**src/rtl/mm_arb2_pkg.sv**
```systemverilog
// Shared types and helpers for the two-master register-bus arbiter.
// The FSM encoding, default bus widths and the round-robin pick live here.
package mm_arb2_pkg;

  typedef enum logic [1:0] {
    ST_IDLE = 2'd0,
    ST_ADDR = 2'd1,
    ST_DATA = 2'd2,
    ST_DONE = 2'd3
  } arb_state_t;

  localparam int MM_ADDR_WIDTH_DEF = 8;
  localparam int MM_DATA_WIDTH_DEF = 16;

  localparam logic GRANT_M0 = 1'b0;
  localparam logic GRANT_M1 = 1'b1;

  // A contest goes to whichever master did not win last time; a lone request wins outright.
  function automatic logic rr_pick(input logic req0, input logic req1, input logic last_grant);
    if (req0 && req1) return ~last_grant;
    return req1;
  endfunction

endpackage

```
**src/rtl/mm_rr_arb2.sv**
```systemverilog
// Combinational round-robin winner select between two requesters.
module mm_rr_arb2
  import mm_arb2_pkg::*;
(
  input  logic req0,
  input  logic req1,
  input  logic last_grant,
  output logic valid,
  output logic winner
);

  always_comb begin
    valid  = req0 | req1;
    winner = rr_pick(req0, req1, last_grant);
  end

endmodule

```
**src/rtl/mm_arb2.sv**
```systemverilog
// Two-master round-robin arbiter in front of mm_con's single master port.
// One transaction at a time: IDLE -> ADDR -> DATA -> DONE, all outputs registered.
module mm_arb2
  import mm_arb2_pkg::*;
#(
  parameter int MM_ADDR_WIDTH = MM_ADDR_WIDTH_DEF,
  parameter int MM_DATA_WIDTH = MM_DATA_WIDTH_DEF
) (
  input  logic                     clk_sys_i,
  input  logic                     rst_n_i,
  input  logic                     m0_req_i,
  input  logic [MM_ADDR_WIDTH-1:0] m0_addr_i,
  input  logic [MM_DATA_WIDTH-1:0] m0_wdata_i,
  input  logic                     m0_we_i,
  output logic [MM_DATA_WIDTH-1:0] m0_rdata_o,
  output logic                     m0_ack_o,
  input  logic                     m1_req_i,
  input  logic [MM_ADDR_WIDTH-1:0] m1_addr_i,
  input  logic [MM_DATA_WIDTH-1:0] m1_wdata_i,
  input  logic                     m1_we_i,
  output logic [MM_DATA_WIDTH-1:0] m1_rdata_o,
  output logic                     m1_ack_o,
  output logic [MM_ADDR_WIDTH-1:0] bus_addr_o,
  output logic [MM_DATA_WIDTH-1:0] bus_wdata_o,
  output logic                     bus_we_o,
  input  logic [MM_DATA_WIDTH-1:0] bus_rdata_i,
  output logic                     grant_o,
  output logic                     busy_o
);

  arb_state_t state;
  logic       last_grant;
  logic       arb_valid;
  logic       arb_winner;

  mm_rr_arb2 u_rr (
    .req0       (m0_req_i),
    .req1       (m1_req_i),
    .last_grant (last_grant),
    .valid      (arb_valid),
    .winner     (arb_winner)
  );

  always_ff @(posedge clk_sys_i or negedge rst_n_i) begin
    if (!rst_n_i) begin
      state       <= ST_IDLE;
      last_grant  <= GRANT_M1;
      grant_o     <= 1'b0;
      busy_o      <= 1'b0;
      bus_addr_o  <= '0;
      bus_wdata_o <= '0;
      bus_we_o    <= 1'b0;
      m0_rdata_o  <= '0;
      m0_ack_o    <= 1'b0;
      m1_rdata_o  <= '0;
      m1_ack_o    <= 1'b0;
    end else begin
      case (state)
        ST_IDLE: begin
          // Requests are only looked at here; the bus regs hold the latched copy afterwards.
          if (arb_valid) begin
            state      <= ST_ADDR;
            busy_o     <= 1'b1;
            grant_o    <= arb_winner;
            last_grant <= arb_winner;
            if (arb_winner == GRANT_M1) begin
              bus_addr_o  <= m1_addr_i;
              bus_wdata_o <= m1_wdata_i;
              bus_we_o    <= m1_we_i;
            end else begin
              bus_addr_o  <= m0_addr_i;
              bus_wdata_o <= m0_wdata_i;
              bus_we_o    <= m0_we_i;
            end
          end
        end
        ST_ADDR: begin
          state    <= ST_DATA;
          bus_we_o <= 1'b0;
        end
        ST_DATA: begin
          // mm_con registered the read at the end of ADDR, so bus_rdata_i is valid now.
          state <= ST_DONE;
          if (grant_o == GRANT_M1) begin
            m1_rdata_o <= bus_rdata_i;
            m1_ack_o   <= 1'b1;
          end else begin
            m0_rdata_o <= bus_rdata_i;
            m0_ack_o   <= 1'b1;
          end
        end
        ST_DONE: begin
          state    <= ST_IDLE;
          busy_o   <= 1'b0;
          m0_ack_o <= 1'b0;
          m1_ack_o <= 1'b0;
        end
        default: state <= ST_IDLE;
      endcase
    end
  end

endmodule

```
**config.mk**
```make
export PLATFORM = ihp-sg13g2
export DESIGN_NAME = mm_arb2
export DESIGN_NICKNAME = d
export VERILOG_FILES = /design/src/rtl/mm_arb2_pkg.sv /design/src/rtl/mm_rr_arb2.sv /design/src/rtl/mm_arb2.sv
export SDC_FILE = /design/constraint.sdc
export NUM_CORES = 1
export LEC_CHECK = 0
export ABC_AREA = 1
export BUFFER_PORTS_ARGS = -buffer_cell sg13g2_buf_2
export CAP_MARGIN = 20
export CORE_ASPECT_RATIO = 0.9
export CORE_UTILIZATION = 25
export CTS_BUF_LIST = sg13g2_buf_8
export DETAILED_ROUTE_END_ITERATION = 8
export HOLD_SLACK_MARGIN = 0.08
export PLACE_DENSITY = 0.46
export SLEW_MARGIN = 20
export SYNTH_ARGS = -nofsm -noshare
export SYNTH_HDL_FRONTEND = slang
export SYNTH_HIERARCHICAL = 1
export SYNTH_SLANG_ARGS = --single-unit
```
**constraint.sdc**
```tcl
create_clock -name clk_sys_i -period 1.34 [get_ports clk_sys_i]
set_clock_uncertainty 0.15 [all_clocks]
set_input_delay 0 -clock clk_sys_i [delete_from_list [all_inputs] [get_ports clk_sys_i]]
set_output_delay 0 -clock clk_sys_i [all_outputs]
set_load 0.01 [all_outputs]
```
After elaboration in Yosys (flattened, before gate mapping):

Index checks and enable logic that the tools add are counted.

* reductions and logical operators: 12
* bitwise gates (word level): 3
* equality and inequality tests: 6
* mux-type cells: 16

Operators by type and width (number)
* 16-bit two-way mux: 1
* 2-bit AND reduction: 7
* 1-bit two-way mux: 8
* 8-bit two-way mux: 1
* 1-bit one-hot mux with 2 select lines: 4
* 2-bit one-hot mux with 4 select lines: 1
* 2-bit inequality test (second input constant): 3
* 2-bit nonzero test: 3
* 2-bit equality test (second input constant): 2
* 2-bit by 1-bit equality test with 1-bit output (second input constant): 1
* 2-bit zero test: 1
* 2-bit two-way mux: 1
* 1-bit NOT: 2
* 1-bit logical AND: 1
* 1-bit OR: 1

* output and inout port bits: 61
* flip-flop bits (word level): 64
* logic and storage cells: 48

Longest topological paths before layout:

Gate-level depths: netlist of the first run.

* depth in word-level cells: 6
* depth in mapped cells: 9
* mapped depth without buffers: 7

Modules after synthesis:

Netlist of the first run, hierarchy kept.

Modules (own cells, without submodules)
* mm_arb2: cells each 357, area each 5359.7 um^2, times used 1, sequential area each 3135.3 um^2
* mm_rr_arb2: cells each 3, area each 34.5 um^2, times used 1, sequential area each 0.0 um^2

Worst setup path before layout of the first run:

No wires, ideal clock.

* path kind: register to register
* start: register state[0]
* end: register bus_wdata_o[10]
* data required time: 1.073 ns
* cell stages (with the launch flop): 6
* arrival: 0.717 ns
* path buffers: 2
* slack: 0.357 ns
* path through: dfrbpq_1 > buf_8 > nor3_2 > buf_8 > nand2_1 > nand2_1

* cells in the longest elaborated chain, start to end: 2

Ends and longest elaborated chain
* start, declared: RTL line mm_arb2.sv:31 `arb_state_t state;`
* start signal, assigned: RTL line mm_arb2.sv:46 `state <= ST_IDLE;`
* start signal, assigned: RTL line mm_arb2.sv:62 `state <= ST_ADDR;`
* start signal, assigned: RTL line mm_arb2.sv:78 `state <= ST_DATA;`
* 2-bit zero test: RTL line mm_arb2.sv:58 `case (state)`
* 2-bit AND reduction (no source line)
* end signal, assigned: RTL line mm_arb2.sv:68 `bus_wdata_o <= m1_wdata_i;`
* end signal, assigned: RTL line mm_arb2.sv:72 `bus_wdata_o <= m0_wdata_i;`
* end, declared: RTL line mm_arb2.sv:24 `output logic [MM_DATA_WIDTH-1:0] bus_wdata_o,`

No other way between the ends.
A chain may end at the register's enable or synchronous reset.

Worst setup path in the final report of the first run:

* start: input m1_req_i
* end: register bus_wdata_o[6]

* cells in the longest elaborated chain, start to end: 4
* elaborated cells between the ends (all ways): 6

Ends and longest elaborated chain
* start, declared: RTL line mm_arb2.sv:17 `input logic m1_req_i,`
* 1-bit logical AND: RTL line mm_arb2_pkg.sv:20 `if (req0 && req1) return ~last_grant;`
* 1-bit two-way mux: RTL line mm_arb2_pkg.sv:20
* 1-bit two-way mux *: RTL line mm_arb2_pkg.sv:21 `return req1;`
* via arb_winner: RTL line mm_arb2.sv:34 `logic arb_winner;`
* 16-bit two-way mux *: RTL line mm_arb2.sv:66 `if (arb_winner == GRANT_M1) begin`

The timed path passes the listed nets; every way through them passes the cells marked *.

==> results.cfg, run 1 <==
[critical_path]
reg2regPathDepth = 9
critPathMaxFanout = 2
cpPeakStageDelay_ps = 360
crit_path_start_kind = input pin
timing.rr.start = last_grant
r2r-end = bus_wdata_o[6]
reg2reg_slack_ps = 80
crit_end = bus_wdata_o[6]
cp_slowest_cell = dlygate4sd3_1
path_cells = dlygate4sd3_1, buf_2, inv_4, a21oi_2, inv_4, buf_1, nand2_1, dlygate4sd3_1, nand2_1, nand2_1, nand2_1
cp_common_cell = nand2_1
arrival_ps = 1240
cp-startpoint = m1_req_i
crit_path_end_kind = flip-flop
worst-setup-path-type = in -> reg
cp.required_ps = 1300

[clock_tree]
clkLatencyLatePin_ps = 230
htreeDepth = 4
clock_path_buffers = 2
cts_buffers = 17
clk_pin_slew_ps = 30
clk_root_buffer_cell = buf_8
cts_tree = built
clock-sinks = 64

[synth]
synth.area.top_cells = dfrbpq_1, nand2_1, buf_2
synth_cells = 360
yosysTopAreaCellShare_pct = 58.1
ys_warn_count = 4
yosysSeqAreaShare_pct = 58.1
yosys_most_used_dff = dfrbpq_1
yosysTopAreaCell = dfrbpq_1
syn_area_mm2 = 0.00539
synthDistinctLibCells = 17
syn-num-nets = 430
synth-seq-cells = 64
syn_area_per_cell_um2 = 15.0

[final_layout]
final_common_cell = nand2_1
drive_above_1_share_pct = 27.3
utilization_pct = 39.7
multiInputGateArea_mm2 = 0.00199
final_cell_mix = nand2_1, buf_2, dlygate4sd3_1
regArea_mm2 = 0.00314
final_cells = 608
area_delta_synth_final_pct = 54.7
finalNetCount = 680
fill_cells = 1349
final_cell_area_mm2 = 0.00834
diodes = 0

[floorplan]
dieWidth_um = 190
core_mm2 = 0.0210
tap_cells = 0
die_y_um = 174
initial_utilization_pct = 25.6
pin_count = 131
die_area_mm2 = 0.0331
rows = 36

[pwr]
power_density_mw_per_mm2 = 946
peakVddDrop_v = 0.0149
p_total_mw = 7.90
leakage_nw = 852

[grt]
grt_pass1_vias = 3208
grt_pass1_wl_um = 22100
grt_use_total_pct = 5.92
antenna_found_initial = 0
grt.overflow.total = 0
grt_max_degree = 17

[sta]
fmax_ghz = 0.782
holdWs_ps = 133
drv_fanout = 1
period_needed_ps = 1280
hold_viol_final = 0
fin_crit_sh_pct = 95.5
relSlewSlack_pct = 90.2
setup_tns_ps = 0
setup_violations = 0
slew_viol_final = 0
worst_slew_pin_slew_ps = 247
setup_ws_ps = 60.5

[place]
dpl.hpwl_um = 10700
place.gp.congestion = 0.571
numPortBuffers = 130
placed_cells = 513
placed_cell_area_mm2 = 0.00669
pre_cts_slack_ps = 160

[hold_path]
min_from = m1_rdata_o[10]
hold_class = reg -> reg

[routing]
drt-vias-per-instance = 4.85
ant_nets = 0
drcViolationCount = 0
wl_um = 14300
vias = 2950
firstDrtPassIters = 4
metal4WireLength_um = 121
wirelength_metal2_um = 7180
drtIter0Drc = 88
top_layer = Metal4
metal3WireLength_um = 7020
wl_per_cell_um = 23.6

[status]
status = complete, but fails checks
failed_checks = fanout limit

[job]
cap_violations = 0
## logic make-up after synthesis
| logic type | count (synthesis) | synth area share, % |
|---|---|---|
| XOR/XNOR | 1 | 0.269 |
| AO/OA/AOI/OAI | 6 | 1.11 |
| flip-flops | 64 | 58.1 |
| AND/OR/NAND/NOR | 261 | 35.5 |
| buffers and inverters | 28 | 4.98 |
## Yosys cell counts, types with 2 or more instances
cell type,count
buf_8,3
buf_1,3
inv_2,2
inv_1,9
nand3_1,2
nand2_1,255
buf_4,2
a21oi_1,3
nor2_2,2
dfrbpq_1,64
o21ai_1,2
buf_2,8
## where the power goes
part           internal, mW  switching, mW
Clock                 0.920          0.521
Sequential             3.86          0.326
Combinational          1.09           1.18
Total                  5.87           2.03
## routing by layer
layer   vias up  track usage [%]
Metal4        0                0
Metal5        -                0
Metal2     1284             13.6
Metal3       31             10.4
Metal1     1635                -
## cell type report
| class | count | share of cell area [%] |
|---|---|---|
| clock buffer | 17 | 4.81 |
| timing repair buffer | 247 | 32.8 |
| inverter | 12 | 0.935 |
| multi-input combinational | 268 | 23.9 |
| sequential | 64 | 37.6 |
## repair_timing
| item | in CTS | in global routing |
|---|---|---|
| setup buffers | 0 | 6 |
| hold buffers | 72 | 1 |
| endpoints found under the setup margin | 0 | 2 |
| hold endpoints to repair | 68 | 1 |
| gates resized for setup | 0 | 7 |
## worst max-delay path, delay by kind of cell
| family | cells | cell delay, ps |
|---|---|---|
| buffers and inverters | 6 | 970 |
| AOI/OAI and AO/OA | 1 | 110 |
| and+or+nand+nor | 4 | 160 |
## flip-flops by register name, summed over array words and instances, names as in the netlist
| signal | cells |
|---|---|
| m1_ack_o | 1 |
| m0_ack_o | 1 |
| state | 2 |
| busy_o | 1 |
| last_grant | 1 |
| m0_rdata_o | 16 |
| grant_o | 1 |
| bus_addr_o | 8 |
| bus_we_o | 1 |
| m1_rdata_o | 16 |
| bus_wdata_o | 16 |
## worst min-delay path by stage
stage / cells past startpoint / end / slack [ps]
2_1_floorplan: 0 / bus_addr_o[0] / -50
3_3_place_gp: 3 / m0_rdata_o[15] / 30
3_5_place_dp: 3 / m0_rdata_o[15] / 30
4_1_cts: 2 / m1_rdata_o[10] / 140
5_1_grt: 2 / m1_rdata_o[12] / 150
6_report: 2 / m1_rdata_o[10] / 130
No activity file was read; power rests on OpenSTA's default activity.
==> run 2: changes to the inputs <==
--- a/config.mk
+++ b/config.mk
@@ -9,6 +9,7 @@
 export BUFFER_PORTS_ARGS = -buffer_cell sg13g2_buf_2
 export CAP_MARGIN = 20
 export CORE_ASPECT_RATIO = 0.9
+export CORE_MARGIN = 25
 export CORE_UTILIZATION = 25
 export CTS_BUF_LIST = sg13g2_buf_8
 export DETAILED_ROUTE_END_ITERATION = 8
==> run 2 against run 1 <==
Net effect:
- the flow still finishes with violations (fanout limit)
- count of clock-buffer cells in the layout stayed put
- final area is 1.3% lower
- utilization is 0.40 points lower
- largest power group unchanged
==> results.cfg, run 2 (synthesis gave the netlist of run 1 again) <==
[critical_path]
r2r-end = bus_wdata_o[14]
path_cells = inv_1, a21oi_2, inv_2, nand2_1, dlygate4sd3_1, nand2_1, nand2_1, nand2_1
timing.rr.start = last_grant
worst-setup-path-type = reg -> reg
crit_path_start_kind = flip-flop
cp_common_cell = nand2_1
arrival_ps = 1180
cp_slowest_cell = dlygate4sd3_1
crit_path_end_kind = flip-flop
cpPeakStageDelay_ps = 380
cp-startpoint = last_grant
reg2reg_slack_ps = 120
cp.required_ps = 1300
reg2regPathDepth = 8
critPathMaxFanout = 8

[final_layout]
final_cell_mix = nand2_1, buf_2, dlygate4sd3_1
drive_above_1_share_pct = 26.3
reg.largest.list = bus_wdata_o x16, m0_rdata_o x16, m1_rdata_o x16
area_delta_synth_final_pct = 52.7
fill_cells = 1347
final_common_cell = nand2_1
final_cell_area_mm2 = 0.00824
finalNetCount = 673
diodes = 0

[pwr]
leakage_nw = 852
p_total_mw = 7.91
power_density_mw_per_mm2 = 960
peakVddDrop_v = 0.00929

[sta]
relSlewSlack_pct = 90.2
fmax_ghz = 0.817
period_needed_ps = 1220
worst_slew_pin_slew_ps = 245
setup_tns_ps = 0
hold_viol_final = 0
rsz0062_at_grt = false
drv_fanout = 1
slew_viol_final = 0
setup_violations = 0
setup_ws_ps = 115
fin_crit_sh_pct = 91.4

[routing]
wl_um = 15500
drcViolationCount = 0
ant_nets = 0
metal4WireLength_um = 118
vias = 2972
drt-vias-per-instance = 4.95
metal3WireLength_um = 7770
wirelength_metal2_um = 7630
wl_per_cell_um = 25.8
firstDrtPassIters = 4
drtIter0Drc = 96

[grt]
grt_max_degree = 17
grt_use_total_pct = 5.35
antenna_found_initial = 0
grt_pass1_vias = 3244
grt.overflow.total = 0
grt_pass1_wl_um = 22800

[clock_tree]
cts_buffers = 17
post_cts_resized = 0
clock-sinks = 64
cts_tree = built
clk_pin_slew_ps = 30
htreeDepth = 4
clkLatencyLatePin_ps = 220
clock_path_buffers = 2
clk_root_buffer_cell = buf_8

[place]
dpl.hpwl_um = 11900
numPortBuffers = 130
pre_cts_slack_ps = 196
place.gp.congestion = 0.557
placed_cell_area_mm2 = 0.00669

[floorplan]
tap_cells = 0
core_mm2 = 0.0210
dieWidth_um = 205
pin_count = 131
rows = 36
die_y_um = 189
initial_utilization_pct = 25.7
die_area_mm2 = 0.0388

[status]
status = complete, but fails checks
failed_checks = fanout limit

[hold_path]
min_from = last_grant
hold_class = reg -> reg
holdPathEnd = last_grant
hold_depth = 2

[job]
cap_violations = 0
-- run 2: worst max-delay path, delay by kind of cell (launching register included) --
kind	cells	cell delay, ps
and+or+nand+nor	4	200
buffers and inverters	3	520
DFF	1	180
AOI/OAI and AO/OA	1	70
-- run 2: final cells by class --
| cell class | count | area (µm²) | share of cell area, % |
|---|---|---|---|
| Sequential cell | 64 | 3140 | 38.1 |
| Timing Repair Buffer | 240 | 2630 | 32.0 |
| Multi-Input combinational cell | 268 | 1990 | 24.2 |
| Clock buffer | 17 | 401 | 4.87 |
| Inverter | 12 | 74.4 | 0.903 |
-- run 2: per-layer routing --
metal / up-vias / part of all wire (%) / GRT usage (%)
Metal5: - / 0 / 0
Metal4: 0 / 0.76 / 0
Metal3: 22 / 50 / 9.55
Metal2: 1334 / 49 / 12.1
Metal1: 1616 / - / -
-- run 2: worst max path at each step --
stage                            endpoint  slack [ps]
after CTS                  bus_wdata_o[2]          30
final                     bus_wdata_o[14]         120
after global placement      bus_addr_o[6]         230
after detailed placement    bus_addr_o[6]         200
after floorplan           bus_wdata_o[10]         360
after global routing      bus_wdata_o[14]          10
-- run 2: through the flow --
stage | hold WS, ps | util (%) | std cells
final | 135 | 39.3 | 601
after global routing | 150 | 39.3 | 601
after CTS | 138 | 39.4 | 602
after detailed placement | 29.7 | 31.9 | 514
after global placement | 26.3 | 31.9 | 514
after floorplan | -53.0 | - | 360
-- run 2: report_power, final --
group	internal, mW	switching (mW)
registers	3.86	0.317
logic	1.05	1.23
clock network	0.920	0.534
total	5.83	2.08
-- run 2: repair_timing --
action,4_1_cts,5_1_grt
setup buffers,0,0
hold buffers,71,0
hold endpoints to repair,78,0
endpoints found under the setup margin,0,2
==> run 3: changes to the inputs <==
--- a/config.mk
+++ b/config.mk
@@ -5,16 +5,16 @@
 export SDC_FILE = /design/constraint.sdc
 export NUM_CORES = 1
 export LEC_CHECK = 0
-export ABC_AREA = 1
+export ABC_AREA = 0
 export BUFFER_PORTS_ARGS = -buffer_cell sg13g2_buf_2
 export CAP_MARGIN = 20
 export CORE_ASPECT_RATIO = 0.9
-export CORE_MARGIN = 25
+export CORE_MARGIN = 24
 export CORE_UTILIZATION = 25
 export CTS_BUF_LIST = sg13g2_buf_8
 export DETAILED_ROUTE_END_ITERATION = 8
 export HOLD_SLACK_MARGIN = 0.08
-export PLACE_DENSITY = 0.46
+export PLACE_DENSITY = 0.47
 export SLEW_MARGIN = 20
 export SYNTH_ARGS = -nofsm -noshare
 export SYNTH_HDL_FRONTEND = slang
==> run 3 against run 2 <==
Net effect:
- the run still ends with fanout limit unresolved
- count of clock-buffer cells in the layout is the same
- largest cell class unchanged
- critical path type is now in -> reg
- final area is 4.2% lower
- cell count is 30% lower
- sequential cell count unchanged
- synthesized cell count fell by 49%
==> results.cfg, run 3 <==
[clock_tree]
clock-sinks = 64
clkLatencyLatePin_ps = 220
clk_root_buffer_cell = buf_8
clk_pin_slew_ps = 30
clock_path_buffers = 2
cts_tree = built
cts_buffers = 17
htreeDepth = 4

[synth]
yosysTopAreaCellShare_pct = 61.7
yosysSeqAreaShare_pct = 61.7
syn_area_per_cell_um2 = 27.6
ys_warn_count = 4
synth-seq-cells = 64
synth.area.top_cells = dfrbpq_1, mux2_1, mux2_2
syn-num-nets = 254
yosysTopAreaCell = dfrbpq_1
synthDistinctLibCells = 19
synth_most_common_cell = mux2_1
yosys_most_used_dff = dfrbpq_1
syn_area_mm2 = 0.00508
synth_cells = 184
yosys-top-cells-count = mux2_1, dfrbpq_1, a21oi_1, inv_1, mux2_2

[status]
status = complete, but fails checks
failed_checks = fanout limit

[final_layout]
diodes = 0
final_cell_mix = buf_2, mux2_1, dlygate4sd3_1
finalNetCount = 490
area_delta_synth_final_pct = 55.3
reg.largest.list = bus_wdata_o x16, m0_rdata_o x16, m1_rdata_o x16
final_common_cell = buf_2
drive_above_1_share_pct = 39.7

[critical_path]
critPathMaxFanout = 8
path_cells = dlygate4sd3_1, buf_2, or2_1, nor2b_1, and2_1, buf_4, buf_1, mux2_1
crit_path_end_kind = flip-flop
reg2regPathDepth = 6
cp.required_ps = 1290
worst-path-buf-inv = 4
worst-setup-path-type = in -> reg
cpPeakStageDelay_ps = 350
cp_slowest_cell = dlygate4sd3_1
cp.depth = 8
cpLargestDelayFamily = buffers and inverters
crit_path_start_kind = input pin
arrival_ps = 1200

[sta]
rsz0062_at_grt = false
drv_fanout = 1
relSlewSlack_pct = 88.1
period_needed_ps = 1240
setup_violations = 0
hold_viol_final = 0
worst_slew_pin_slew_ps = 299
fmax_ghz = 0.804
setup_tns_ps = 0
slew_viol_final = 0
holdWs_ps = 136
fin_crit_sh_pct = 92.8

[floorplan]
die_area_mm2 = 0.0363
die_y_um = 183
initial_utilization_pct = 25.6
pin_count = 131
dieWidth_um = 198
rows = 35
core_mm2 = 0.0198
tap_cells = 0

[place]
place.gp.congestion = 0.571
numPortBuffers = 130
dpl.hpwl_um = 9480

[pwr]
pwr-share-clk_pct = 17.5
peakVddDrop_v = 0.00885
p_int_mw = 6.42
swShare_pct = 22.2
leakage_nw = 824
seq_power_share_pct = 51.6
power_density_mw_per_mm2 = 1050
power_frac_comb_pct = 30.9
switchingPower_mw = 1.83

[routing]
ant_nets = 0
firstDrtPassIters = 2
wl_per_cell_um = 30.5
drcViolationCount = 0
drt-vias-per-instance = 5.23
vias = 2188
wl_um = 12700
drtIter0Drc = 61

[grt]
grt_use_total_pct = 4.80
grt.overflow.total = 0
grt_pass1_wl_um = 18800
antenna_found_initial = 0
grt_pass1_vias = 2550
grt_max_degree = 17

[hold_path]
hold_class = reg -> reg
hold_depth = 2

[job]
cap_violations = 0
[run 3: changes by cell type in the layout (fill, tap and decap cells not counted), sizes merged, moves of 2 or more]
cell,previous run,this run
a21oi,4,7
and2,0,2
buf,187,175
inv,12,7
mux2,0,82
nand2,255,1
nand3,2,0
o21ai,2,4
[run 3: cell families (layout without fill, tap and decap cells)]
family | Yosys count | in the layout | share of synthesized area (%)
flip-flops | 64 | 64 | 61.7
AND/OR/NAND/NOR | 8 | 8 | 1.57
XOR/XNOR | 1 | 1 | 0.286
buffers and inverters | 18 | 252 | 4.93
AO/OA/AOI/OAI | 11 | 11 | 1.96
multiplexers | 82 | 82 | 29.5
[run 3: worst paths after layout]
path / from / to / slack, ps
max in group asynchronous: rst_n_i / bus_addr_o[7] / 380
min in group asynchronous: rst_n_i / m1_rdata_o[4] / 230
worst min register to register: m1_ack_o / m1_ack_o / 140
worst min-delay path: m1_ack_o / m1_ack_o / 140
worst max register to register: last_grant / bus_wdata_o[4] / 150
worst max-delay path: m0_req_i / bus_addr_o[0] / 100
[run 3: layer usage]
layer	share of wire, %	vias up	routed length, µm	GRT usage (%)
Metal1	-	1165	-	-
Metal2	47	1019	6040	10.1
Metal3	53	4	6690	9.15
Metal4	0.039	0	5	0
Metal5	0	-	0	0
[run 3: layout make-up]
class | instances | area (µm²)
clock buffers | 17 | 401
fillers | 1167 | 11900
inverters | 7 | 50.8
multi-input cells | 102 | 1690
flip-flops and latches | 64 | 3140
repair buffers | 228 | 2610
[run 3: per-stage QoR]
step | total power [mW] | cell area (µm²) | util (%) | setup slack, ps | cells
finish | 8.25 | 7890 | 39.8 | 96.0 | 418
global route | 8.71 | 7890 | 39.8 | 21.4 | 418
detailed placement | 6.77 | 6340 | 32.0 | 121 | 331
global placement | 6.78 | 6340 | 32.0 | 150 | 331
CTS | 8.37 | 7880 | 39.8 | 50.4 | 418
floorplan | 5.74 | 5080 | - | 200 | 184
[run 3: timing repair]
action	CTS	global route
gates resized for setup	0	2
hold endpoints to repair	73	0
hold buffers	70	0
setup endpoints to repair	0	14
setup buffers	0	0
[run 3: worst min-delay path, stage by stage (launching register included)]
cell and delay, ps:
dfrbpq_1 180, a21oi_1 50, a21oi_1 30
[run 3: power groups by stage]
stage / clock [mW] / combinational, mW / sequential [mW]
finish: 1.45 / 2.55 / 4.26
global route: 1.57 / 2.79 / 4.35
CTS: 1.48 / 2.61 / 4.28
detailed placement: 0 / 2.49 / 4.29
global placement: 0 / 2.48 / 4.29
floorplan: 0 / 1.34 / 4.40
